--- src/rtl/led_pattern_arbiter.sv ---
// rtl/led_pattern_arbiter.sv - round-robin arbiter sharing one LED between N_REQ blink-pattern requesters (optional idle heartbeat: LED_IDLE_HEARTBEAT_EN)
module led_pattern_arbiter #(
    parameter int N_REQ       = 4,
    parameter int TICK_DIV    = 800000,
    parameter int SLOT_REPS   = 4,
    parameter int GAP_TICKS   = 4,
    parameter int IDLE_TOGGLE = 10
) (
    input  logic                 clk,
    input  logic                 rst,
    input  logic [N_REQ-1:0]     req,
    input  logic [8*N_REQ-1:0]   pattern,
    output logic [N_REQ-1:0]     grant,
    output logic                 busy,
    output logic                 done,
    output logic                 WF_LED
);

    localparam int TW = (TICK_DIV > 1) ? $clog2(TICK_DIV) : 1;
    localparam int PW = $clog2(N_REQ);
    localparam int SW = PW + 1;
    localparam int RW = $clog2(SLOT_REPS + 1);
    localparam int GW = $clog2(GAP_TICKS + 1);

    localparam logic [TW-1:0] TICK_LAST = TW'(TICK_DIV - 1);
    localparam logic [RW-1:0] REP_LAST  = RW'(SLOT_REPS - 1);
    localparam logic [GW-1:0] GAP_LAST  = GW'(GAP_TICKS - 1);
    localparam logic [PW-1:0] PTR_LAST  = PW'(N_REQ - 1);
    localparam logic [SW-1:0] N_WRAP    = SW'(N_REQ);

    typedef enum logic [1:0] {
        S_IDLE = 2'd0,
        S_PLAY = 2'd1,
        S_GAP  = 2'd2
    } state_t;

    state_t             state_q, state_d;
    logic [TW-1:0]      tick_cnt_q, tick_cnt_d;
    logic [PW-1:0]      ptr_q, ptr_d;
    logic [PW-1:0]      owner_q, owner_d;
    logic [N_REQ-1:0]   grant_q, grant_d;
    logic               busy_q, busy_d;
    logic               done_q, done_d;
    logic               led_q, led_d;
    logic [7:0]         shreg_q, shreg_d;
    logic [2:0]         bitcnt_q, bitcnt_d;
    logic [RW-1:0]      rep_q, rep_d;
    logic [GW-1:0]      gapcnt_q, gapcnt_d;
`ifdef LED_IDLE_HEARTBEAT_EN
    localparam int HW = $clog2(IDLE_TOGGLE + 1);
    localparam logic [HW-1:0] HB_LAST = HW'(IDLE_TOGGLE - 1);
    logic [HW-1:0]      hb_cnt_q, hb_cnt_d;
`endif

    logic               tick;
    logic [7:0]         pat_arr [N_REQ];
    logic               pick_found;
    logic [PW-1:0]      pick_idx;
    logic [SW-1:0]      pick_sum;
    logic [PW-1:0]      cand;

    // Split the flat pattern bus into one byte per requester.
    always_comb begin
        for (int i = 0; i < N_REQ; i++) begin
            pat_arr[i] = pattern[8*i +: 8];
        end
    end

    // Free-running prescaler; tick marks the last cycle of each period.
    always_comb begin
        tick       = (tick_cnt_q == TICK_LAST);
        tick_cnt_d = tick ? '0 : tick_cnt_q + 1'b1;
    end

    // Round-robin search from ptr upward; scanning downward lets the nearest hit win.
    always_comb begin
        pick_found = 1'b0;
        pick_idx   = '0;
        pick_sum   = '0;
        cand       = '0;
        for (int k = N_REQ - 1; k >= 0; k--) begin
            pick_sum = {1'b0, ptr_q} + SW'(k);
            if (pick_sum >= N_WRAP) begin
                pick_sum = pick_sum - N_WRAP;
            end
            cand = pick_sum[PW-1:0];
            if (req[cand]) begin
                pick_found = 1'b1;
                pick_idx   = cand;
            end
        end
    end

    // Slot FSM: everything except the done pulse advances only on tick.
    always_comb begin
        state_d  = state_q;
        ptr_d    = ptr_q;
        owner_d  = owner_q;
        grant_d  = grant_q;
        busy_d   = busy_q;
        done_d   = 1'b0;
        led_d    = led_q;
        shreg_d  = shreg_q;
        bitcnt_d = bitcnt_q;
        rep_d    = rep_q;
        gapcnt_d = gapcnt_q;
`ifdef LED_IDLE_HEARTBEAT_EN
        hb_cnt_d = hb_cnt_q;
`endif
        if (tick) begin
            case (state_q)
                S_IDLE: begin
                    if (pick_found) begin
                        owner_d  = pick_idx;
                        grant_d  = N_REQ'(1) << pick_idx;
                        ptr_d    = (pick_idx == PTR_LAST) ? '0 : pick_idx + 1'b1;
                        led_d    = pat_arr[pick_idx][7];
                        shreg_d  = pat_arr[pick_idx] << 1;
                        bitcnt_d = '0;
                        rep_d    = '0;
                        busy_d   = 1'b1;
                        state_d  = S_PLAY;
                    end else begin
`ifdef LED_IDLE_HEARTBEAT_EN
                        if (hb_cnt_q == HB_LAST) begin
                            hb_cnt_d = '0;
                            led_d    = ~led_q;
                        end else begin
                            hb_cnt_d = hb_cnt_q + 1'b1;
                        end
`endif
                    end
                end
                S_PLAY: begin
                    if (bitcnt_q != 3'd7) begin
                        led_d    = shreg_q[7];
                        shreg_d  = shreg_q << 1;
                        bitcnt_d = bitcnt_q + 1'b1;
                    end else if (rep_q < REP_LAST && req[owner_q]) begin
                        // Pass boundary: the only point where a live pattern change is picked up.
                        led_d    = pat_arr[owner_q][7];
                        shreg_d  = pat_arr[owner_q] << 1;
                        bitcnt_d = '0;
                        rep_d    = rep_q + 1'b1;
                    end else begin
                        led_d    = 1'b0;
                        gapcnt_d = '0;
                        state_d  = S_GAP;
                    end
                end
                S_GAP: begin
                    led_d = 1'b0;
                    if (gapcnt_q == GAP_LAST) begin
                        grant_d = '0;
                        busy_d  = 1'b0;
                        done_d  = 1'b1;
                        state_d = S_IDLE;
`ifdef LED_IDLE_HEARTBEAT_EN
                        hb_cnt_d = '0;
`endif
                    end else begin
                        gapcnt_d = gapcnt_q + 1'b1;
                    end
                end
                default: begin
                    grant_d = '0;
                    busy_d  = 1'b0;
                    led_d   = 1'b0;
                    state_d = S_IDLE;
                end
            endcase
        end
    end

    // State registers with synchronous active-high reset.
    always_ff @(posedge clk) begin
        if (rst) begin
            state_q    <= S_IDLE;
            tick_cnt_q <= '0;
            ptr_q      <= '0;
            owner_q    <= '0;
            grant_q    <= '0;
            busy_q     <= 1'b0;
            done_q     <= 1'b0;
            led_q      <= 1'b0;
            shreg_q    <= '0;
            bitcnt_q   <= '0;
            rep_q      <= '0;
            gapcnt_q   <= '0;
`ifdef LED_IDLE_HEARTBEAT_EN
            hb_cnt_q   <= '0;
`endif
        end else begin
            state_q    <= state_d;
            tick_cnt_q <= tick_cnt_d;
            ptr_q      <= ptr_d;
            owner_q    <= owner_d;
            grant_q    <= grant_d;
            busy_q     <= busy_d;
            done_q     <= done_d;
            led_q      <= led_d;
            shreg_q    <= shreg_d;
            bitcnt_q   <= bitcnt_d;
            rep_q      <= rep_d;
            gapcnt_q   <= gapcnt_d;
`ifdef LED_IDLE_HEARTBEAT_EN
            hb_cnt_q   <= hb_cnt_d;
`endif
        end
    end

    assign grant  = grant_q;
    assign busy   = busy_q;
    assign done   = done_q;
    assign WF_LED = led_q;

endmodule
--- config.mk ---
export PLATFORM = asap7
export DESIGN_NAME = led_pattern_arbiter
export DESIGN_NICKNAME = d
export VERILOG_FILES = /design/src/rtl/led_pattern_arbiter.sv
export SDC_FILE = /design/constraint.sdc
export NUM_CORES = 1
export LEC_CHECK = 0
export BUFFER_PORTS_ARGS = -buffer_cell BUFx4_ASAP7_75t_R
export CORE_ASPECT_RATIO = 0.5
export CORE_MARGIN = 1.2
export CORE_UTILIZATION = 37
export CORNER = BC
export DETAILED_ROUTE_END_ITERATION = 6
export PLACE_DENSITY = 0.65
export SETUP_SLACK_MARGIN = 15.0
export SLEW_MARGIN = 20
export SYNTH_ARGS = -nofsm -noshare
export SYNTH_HDL_FRONTEND = slang
export SYNTH_SLANG_ARGS = --single-unit
--- constraint.sdc ---
# times in ps, capacitances in fF
create_clock -name clk -period 740 [get_ports clk]
set_input_delay 0 -clock clk [delete_from_list [all_inputs] [get_ports clk]]
set_output_delay 0 -clock clk [all_outputs]
set_load 10 [all_outputs]
==> flow_summary.ini, run 1 <==
[power]
p_int_w = 0.000136
ir_worst_vdd_v = 0.00115
clkPwrFrac_pct = 30.9
swShare_pct = 27.4
p_per_area_nw_per_um2 = 3600
p_seq_share_pct = 53.3
switching_power_w = 0.0000516
pwr-share-comb_pct = 15.8
p_leak_nw = 34.0

[route]
top_layer_used = M5
routedWlPerCell_um = 2.04
m3_length_um = 431
avgViaCountPerCell = 7.31
wirelength_m2_um = 428
drt_wl_total_um = 963
route.m4.wl_um = 55
drcViolationCount = 0
drt_iter0_drc = 57
ant_nets = 0
vias = 3443
drtPass1Iterations = 3

[logic_synthesis]
synth_fp_nets = 416
post-synth-top-area-cell = DFFHQNx1
ys.flop_type = DFFHQNx1
synth_area_sq_um = 46.4
ys_types = 34
synth_top_area_share_pct = 30.8
seq_area_frac_synth_pct = 30.8
synth_commonest_cells = 49 x DFFHQNx1, 44 x AND2x2, 35 x INVx1
yosys-top-cells-area = DFFHQNx1 31%, AND2x2 8.3%, OA211x2 6.5%
syn_area_per_cell_sq_um = 0.123
synth.most_common_cell = DFFHQNx1
syn_inst = 378
ys_warn_count = 1
ys_async_sr_fraction_pct = 0
ys_ff_latch = 49

[sta]
setup_viol_count_final = 0
tightestPinTransition_ps = 119
relSlewSlack_pct = 62.9
min_period_ps = 273
fmax_mhz = 3660
hold_viol_final = 0
grt_setup_unrepaired = false
finClkSkew_ps = 3.71
slew_violations = 0
setup_tns_ps = 0
whs_ps = 1.80
finalCritPeriodShare_pct = 36.9

[global_route]
grt_pass1_vias = 3235
grt_max_degree = 24
grt_pass1_wl_mm = 1.53
grt_usage_pct = 6.24
grt-ovfl-total = 0

[clock_tree]
postCtsSetupBuffers = 0
cts_hold_buf = 5
worstSkewPairLatency_ps = 46
cts.repair.resized = 0
clk_pin_slew_ps = 23
cts_tree = done
htreeDepth = 2
numCtsBuffers = 5
cts.sinks = 49
clockBufferDepth = 2
root_buffer = BUFx4

[hold_path]
hold_class = in -> reg
hp-start = pattern[0]

[die]
die_w_um = 18.2
fp.coreArea_sq_um = 119
io_pins = 45
fp.dieH_um = 10.3
initial_utilization_pct = 38.9
dieArea_sq_um = 188
num_rows = 28

[place]
place.gp.congestion = 0.536
dp_hpwl_um = 703
io_buffers = 44

[worst_setup_path]
cp_data_required_time_ps = 775
cp_top_family = simple AND/OR/NAND/NOR gates
critical_path.slowest_cell = DFFHQNx1
endpoint_kind = register
crit-reg2reg-launch = tick_cnt_q[0]
crit_buf_inv = 0
critPathLaunch = tick_cnt_q[0]
cp_cell_sequence = OR4x2 > OR2x2 > OR5x1 > AO21x1 > OR3x1 > AOI21x1
crit_arrival_ps = 308
slowest_delay_ps = 51
crit_fanout = 11
critPathLaunchType = register
crit_type = reg -> reg

[layout]
drive_gt1_share_pct = 42.4
synthToLayoutAreaGrowth_pct = 12.8
finalNetCount = 452
diodes = 0

[outcome]
outcome = completed

[run]
cap_violations = 0
-- worst paths after layout --
check             slack (ps)  cells past startpoint          end
hold reg to reg           36                      1     grant[3]
setup reg to reg         467                      6  bitcnt_q[0]
hold / removal             2                      4   shreg_q[1]
setup / recovery         467                      6  bitcnt_q[0]
-- state kept, by name (all words and copies together), names as in the netlist --
signal	cells
WF_LED	1
bitcnt_q	3
busy	1
done	1
gapcnt_q	3
grant	4
owner_q	2
ptr_q	2
rep_q	3
shreg_q	7
state_q	2
tick_cnt_q	20
-- worst register-to-register path, delay by kind of cell, from the launching register on --
kind / cells / stage delay (ps)
flops: 1 / 51
simple gates: 4 / 151
compound gates: 2 / 61
-- kinds of logic after synthesis --
family	Yosys count	synth area share, %
AO/OA/AOI/OAI	115	30.3
XOR/XNOR	6	2.08
buffers and inverters	55	6.76
flip-flops	49	30.8
AND/OR/NAND/NOR	153	30.1
-- per-stage QoR --
stage | std cells | cell area [sq um] | utilization [%] | total power, W | setup WS (ps)
2_1_floorplan | 378 | 46.3 | - | 0.000124 | 491
3_3_place_gp | 458 | 50.9 | 42.7 | 0.000133 | 470
3_5_place_dp | 458 | 50.9 | 42.7 | 0.000133 | 469
4_1_cts | 471 | 52.3 | 43.8 | 0.000189 | 468
5_1_grt | 471 | 52.3 | 43.8 | 0.000193 | 457
6_report | 471 | 52.3 | 43.8 | 0.000188 | 467
-- cell type report --
type,instances,area [sq um]
fillers,594,66.9
inverters,35,1.53
multi-input cells,274,28.9
flip-flops and latches,49,14.3
well taps,56,1.63
clock inverters,3,0.525
clock buffers,5,0.510
repair buffers,49,4.86
-- power groups by stage --
stage	sequential [W]	combinational [W]	clock, W
2_1_floorplan	0.000104	0.0000192	0
3_3_place_gp	0.000104	0.0000290	0
3_5_place_dp	0.000104	0.0000290	0
4_1_cts	0.000100	0.0000297	0.0000591
5_1_grt	0.000100	0.0000309	0.0000618
6_report	0.000100	0.0000297	0.0000580
-- routing by layer --
layer	up-vias	GRT usage [%]
M1	1407	-
M2	1849	14.9
M3	145	11.5
M4	42	1.66
M5	0	2.22
M6	0	0
M7	-	0
-- cell usage in the layout, fill, tap and decap left out --
master / Yosys / layout
AND2x2: 44 / 44
AND3x1: 19 / 19
AND4x1: 5 / 5
AND5x1: 1 / 1
AO21x1: 27 / 27
AO221x1: 6 / 6
AO32x1: 1 / 1
AOI211x1: 2 / 2
AOI21x1: 14 / 14
AOI221x1: 1 / 1
AOI22x1: 1 / 1
BUFx2: 18 / 5
BUFx4: 0 / 49
CKINVDCx6p67: 0 / 1
DFFHQNx1: 49 / 49
INVx1: 35 / 35
INVx3: 0 / 1
INVx5: 0 / 1
NAND2x1: 26 / 26
NAND3x1: 1 / 1
NOR2x1: 10 / 10
OA211x2: 26 / 26
OA21x2: 11 / 11
OA22x2: 1 / 1
OA31x2: 9 / 9
OAI21x1: 9 / 9
OAI22x1: 7 / 7
OR2x2: 17 / 17
OR2x4: 1 / 1
OR3x1: 13 / 13
OR3x2: 2 / 2
OR3x4: 1 / 1
OR4x1: 7 / 7
OR4x2: 1 / 1
OR5x1: 5 / 5
XNOR2x2: 2 / 2
XOR2x2: 4 / 4
(Power assumes the default switching activity.)
==> run 2: changes to the inputs <==
==> constraint.sdc (replaced) <==
# times in ps, capacitances in fF
create_clock -name clk -period 260 [get_ports clk]
set_input_delay 0 -clock clk [delete_from_list [all_inputs] [get_ports clk]]
set_output_delay 0 -clock clk [all_outputs]
set_load 10 [all_outputs]
==> run 2 against run 1 <==
  * Critical path depth is the same
  * Worst hold slack improved by 0.75 ps
  * Worst setup slack got worse by 450 ps
  * Via count increased by 4.3%
  * Final cell count grew 4.0%
  * Critical endpoint unchanged
  * Largest power group unchanged
==> flow_summary.ini, run 2 (synthesized netlist as in run 1, its figures left out) <==
[hold_path]
hp-start = pattern[0]
worstHoldPathCells = 4
hold_path_end = shreg_q[1]
hold_class = in -> reg

[die]
num_rows = 28
fp.dieH_um = 10.3
die_w_um = 18.2
initial_utilization_pct = 38.9
fp.coreArea_sq_um = 119
dieArea_sq_um = 188
io_pins = 45

[power]
p_leak_nw = 36.6
p_per_area_nw_per_um2 = 9840
ir_worst_vdd_v = 0.00340
p_total_w = 0.000528

[layout]
layout_common_cells = 49 x DFFHQNx1, 49 x BUFx4, 44 x AND2x2
synthToLayoutAreaGrowth_pct = 15.8
drive_gt1_share_pct = 44.9
final_cells = 490
diodes = 0
largest_reg_flops = 20
regMostFlops = tick_cnt_q
fillerInstances = 643
finalNetCount = 471

[sta]
whs_ps = 2.54
relSlewSlack_pct = 70.5
tightestPinTransition_ps = 94.4
setup_slack_ps = 19.4
grt_setup_unrepaired = false
hold_viol_final = 0
setup_tns_ps = 0
min_period_ps = 241
finalCritPeriodShare_pct = 92.5
finClkSkew_ps = 3.10
fmax_mhz = 4160
setup_viol_count_final = 0
slew_violations = 0

[global_route]
grt_pass1_vias = 3364
grt_max_degree = 17
grt-ovfl-total = 0
grt_usage_pct = 6.41
grt_pass1_wl_mm = 1.58

[clock_tree]
root_buffer = BUFx4
cts.repair.resized = 0
cts_tree = done
clk_pin_slew_ps = 22
htreeDepth = 2
cts.sinks = 49
worstSkewPairLatency_ps = 44
clockBufferDepth = 2
postCtsSetupBuffers = 0
numCtsBuffers = 5
cts_hold_buf = 4

[worst_setup_path]
cp_data_required_time_ps = 293
r2r_cells = 6
r2r_setup_slack_ps = 19
reg2reg_to = bitcnt_q[0]
endpoint_kind = register
crit_arrival_ps = 274
crit_type = reg -> reg
critPathLaunchType = register
crit-reg2reg-launch = tick_cnt_q[13]
crit_fanout = 11

[route]
routedWlPerCell_um = 1.97
drt_wl_total_um = 963
drt_iter0_drc = 65
drcViolationCount = 0
drtPass1Iterations = 4
ant_nets = 0
vias = 3590
avgViaCountPerCell = 7.33

[place]
dp_hpwl_um = 723
place_ws_ps = 20.7
place.gp.congestion = 0.543
io_buffers = 44
dp.cells = 478

[run]
cap_violations = 0

[outcome]
outcome = completed
-- run 2: how the worst max path moves through the flow --
stage,from,to,slack (ps),cells past startpoint
after floorplan,tick_cnt_q[0],shreg_q[3],13,8
after global placement,tick_cnt_q[13],bitcnt_q[0],24,7
after detailed placement,tick_cnt_q[13],bitcnt_q[0],21,7
final,tick_cnt_q[13],bitcnt_q[0],19,6
after global routing,tick_cnt_q[13],bitcnt_q[0],16,6
after CTS,tick_cnt_q[13],bitcnt_q[0],22,6
-- run 2: per-layer routing --
metal	vias to the layer above	wire length [um]	part of all wire [%]	track usage, %
M7	-	0	0	0
M6	0	0	0	0
M5	0	44	4.6	2.14
M4	41	74	7.7	1.79
M3	169	442	46	12.0
M2	1935	402	42	15.2
M1	1445	-	-	-
-- run 2: worst max-delay path, stage by stage (launching register included) --
cell and delay [ps]:
DFFHQNx1 46, OR2x2 23, OR5x1 34, OR5x1 38, AO21x1 47, OR3x1 30
AOI21x1 10
-- run 2: power breakdown --
part / leakage (nW) / switching (W) / internal (W)
clock network: 0.560 / 0.0000942 / 0.0000627
registers: 8.07 / 0.000000984 / 0.000284
logic: 28.0 / 0.0000377 / 0.0000492
total: 36.6 / 0.000133 / 0.000396
-- run 2: per-stage QoR --
step                      util [%]  cell area, sq um
after detailed placement      44.1              52.6
after CTS                     45.0              53.7
after global placement        44.1              52.6
after floorplan                  -              46.3
final                         45.0              53.7
after global routing          45.0              53.7
-- run 2: final cells by class --
cell class                      instances  area [sq um]  share of cell area, %
Tap cell                               56          1.63                   3.04
Sequential cell                        49          14.3                   26.6
Clock inverter                          1        0.0729                  0.136
Timing Repair Buffer                   68          6.53                   12.2
Clock buffer                            7         0.700                   1.30
Inverter                               35          1.53                   2.85
Multi-Input combinational cell        274          28.9                   53.9
==> run 3: changes to the inputs <==
--- a/config.mk
+++ b/config.mk
@@ -10,6 +10,7 @@
 export CORE_MARGIN = 1.2
 export CORE_UTILIZATION = 37
 export CORNER = BC
+export CTS_BUF_LIST = BUFx8_ASAP7_75t_R
 export DETAILED_ROUTE_END_ITERATION = 6
 export PLACE_DENSITY = 0.65
 export SETUP_SLACK_MARGIN = 15.0
==> run 3 against run 2 <==
  * Via count up 0.31%
  * Total power up 9.1%
  * Sequential share of layout area decreased by 0.13 points
  * Register-to-register slack better by 6 ps
  * Highest routed layer unchanged
==> flow_summary.ini, run 3 (synthesized netlist as in run 1, its figures left out) <==
[worst_setup_path]
cp_data_required_time_ps = 294
critPathLaunch = tick_cnt_q[2]
reg2reg_to = tick_cnt_q[10]
worstSetupEndpoint = tick_cnt_q[10]
r2r_setup_slack_ps = 25
endpoint_kind = register
crit_type = reg -> reg
r2r_cells = 7
crit-reg2reg-launch = tick_cnt_q[2]
critPathLaunchType = register
crit_fanout = 14
crit_arrival_ps = 269

[global_route]
grt_pass1_wl_mm = 1.57
grt_usage_pct = 6.34
top_usage_layer = M2
grt-ovfl-total = 0
grt_pass1_vias = 3358
grt_max_degree = 22
m2_usage_pct = 15.1
grt_use_m3_pct = 11.9
grt_use_m4_pct = 1.79

[route]
routedWlPerCell_um = 1.96
drt_iter0_drc = 82
drt_wl_total_um = 958
drcViolationCount = 0
avgViaCountPerCell = 7.38
ant_nets = 0
vias = 3601
drtPass1Iterations = 4

[layout]
regMostFlops = tick_cnt_q
diodes = 0
layout_common_cells = 49 x DFFHQNx1, 44 x AND2x2, 44 x BUFx4
fillerInstances = 635
fin_util_pct = 45.3
final_common_cell = DFFHQNx1
multi_input_area_sq_um = 28.9
seqCellArea_sq_um = 14.3
synthToLayoutAreaGrowth_pct = 16.4
drive_gt1_share_pct = 44.7
final_area_sq_um = 53.9
finalNetCount = 469
largest_reg_flops = 20

[power]
p_leak_nw = 37.0
ir_worst_vdd_v = 0.00392
p_per_area_nw_per_um2 = 10700
p_total_w = 0.000577

[die]
num_rows = 28
io_pins = 45
fp.coreArea_sq_um = 119
dieArea_sq_um = 188
fp.dieH_um = 10.3
die_w_um = 18.2
initial_utilization_pct = 38.9

[sta]
tightestPinTransition_ps = 95.1
setup_viol_count_final = 0
finClkSkew_ps = 2.47
setup_slack_ps = 25.3
fmax_mhz = 4260
relSlewSlack_pct = 70.3
min_period_ps = 235
setup_tns_ps = 0
grt_setup_unrepaired = false
hold_viol_final = 0
slew_violations = 0
finalCritPeriodShare_pct = 90.3

[clock_tree]
clk_pin_slew_ps = 15
worstSkewPairLatency_ps = 38
root_buffer = BUFx8
clockBufferDepth = 2
numCtsBuffers = 5
cts.sinks = 49
htreeDepth = 2
cts_tree = done

[run]
cap_violations = 0

[place]
io_buffers = 44
dp_hpwl_um = 723
placed_area_sq_um = 52.6
place.gp.congestion = 0.543
place_ws_ps = 20.7

[hold_path]
hold_class = in -> reg
worstHoldPathCells = 3

[outcome]
outcome = completed
==> run 3: cell count changes in the layout (fill, tap and decap cells not counted) <==
cell    change
AO21x1      -1
AO21x2      +1
BUFx2       -3
BUFx4       -5
BUFx4f      -1
BUFx8       +6
INVx1       +1
==> run 3: cell type report <==
cell class,count,share of cell area [%]
clock buffer,6,1.95
inverter,35,2.84
sequential,49,26.5
timing repair buffer,66,11.8
clock inverter,2,0.216
multi-input combinational,274,53.6
tap,56,3.03
==> run 3: routing by layer <==
layer | vias up | wire length [um]
M7 | - | 0
M5 | 0 | 39
M6 | 0 | 0
M2 | 1942 | 395
M4 | 39 | 78
M3 | 179 | 445
M1 | 1441 | -
==> run 3: where the power goes <==
part / leakage, nW / internal (W) / switching, W / total, W
sequential: 8.07 / 0.000286 / 0.000000984 / 0.000287
combinational: 28.0 / 0.0000486 / 0.0000373 / 0.0000860
clock: 0.978 / 0.000108 / 0.0000964 / 0.000204
==> run 3: timing repair <==
action / 4_1_cts / 5_1_grt
endpoints found under the hold margin: 6 / 1
hold buffers: 1 / 1
setup endpoints to repair: 0 / 1
setup buffers: 0 / 0
resized for setup: 0 / 1
==> run 3: critical path, cell delays in order, from the launching register on <==
cell	delay (ps)
DFFHQNx1	44
OR4x2	35
BUFx3	18
NOR2x1	12
AND4x1	39
NOR2x1	42
BUFx3	27
AND3x1	12
==> run 3: how the worst min path moves through the flow <==
stage,slack (ps),end,from
floorplan,14,rep_q[1],rst
global placement,30,busy,rst
detailed placement,29,gapcnt_q[2],rst
CTS,0.4,owner_q[1],rst
global route,4,ptr_q[0],req[3]
finish,5,ptr_q[0],req[3]
==> run 3: stage by stage <==
stage	hold WS (ps)	std cells
final	5.05	488
after global routing	4.13	488
after CTS	0.420	487
after detailed placement	29.1	478
after global placement	29.5	478
after floorplan	13.9	378
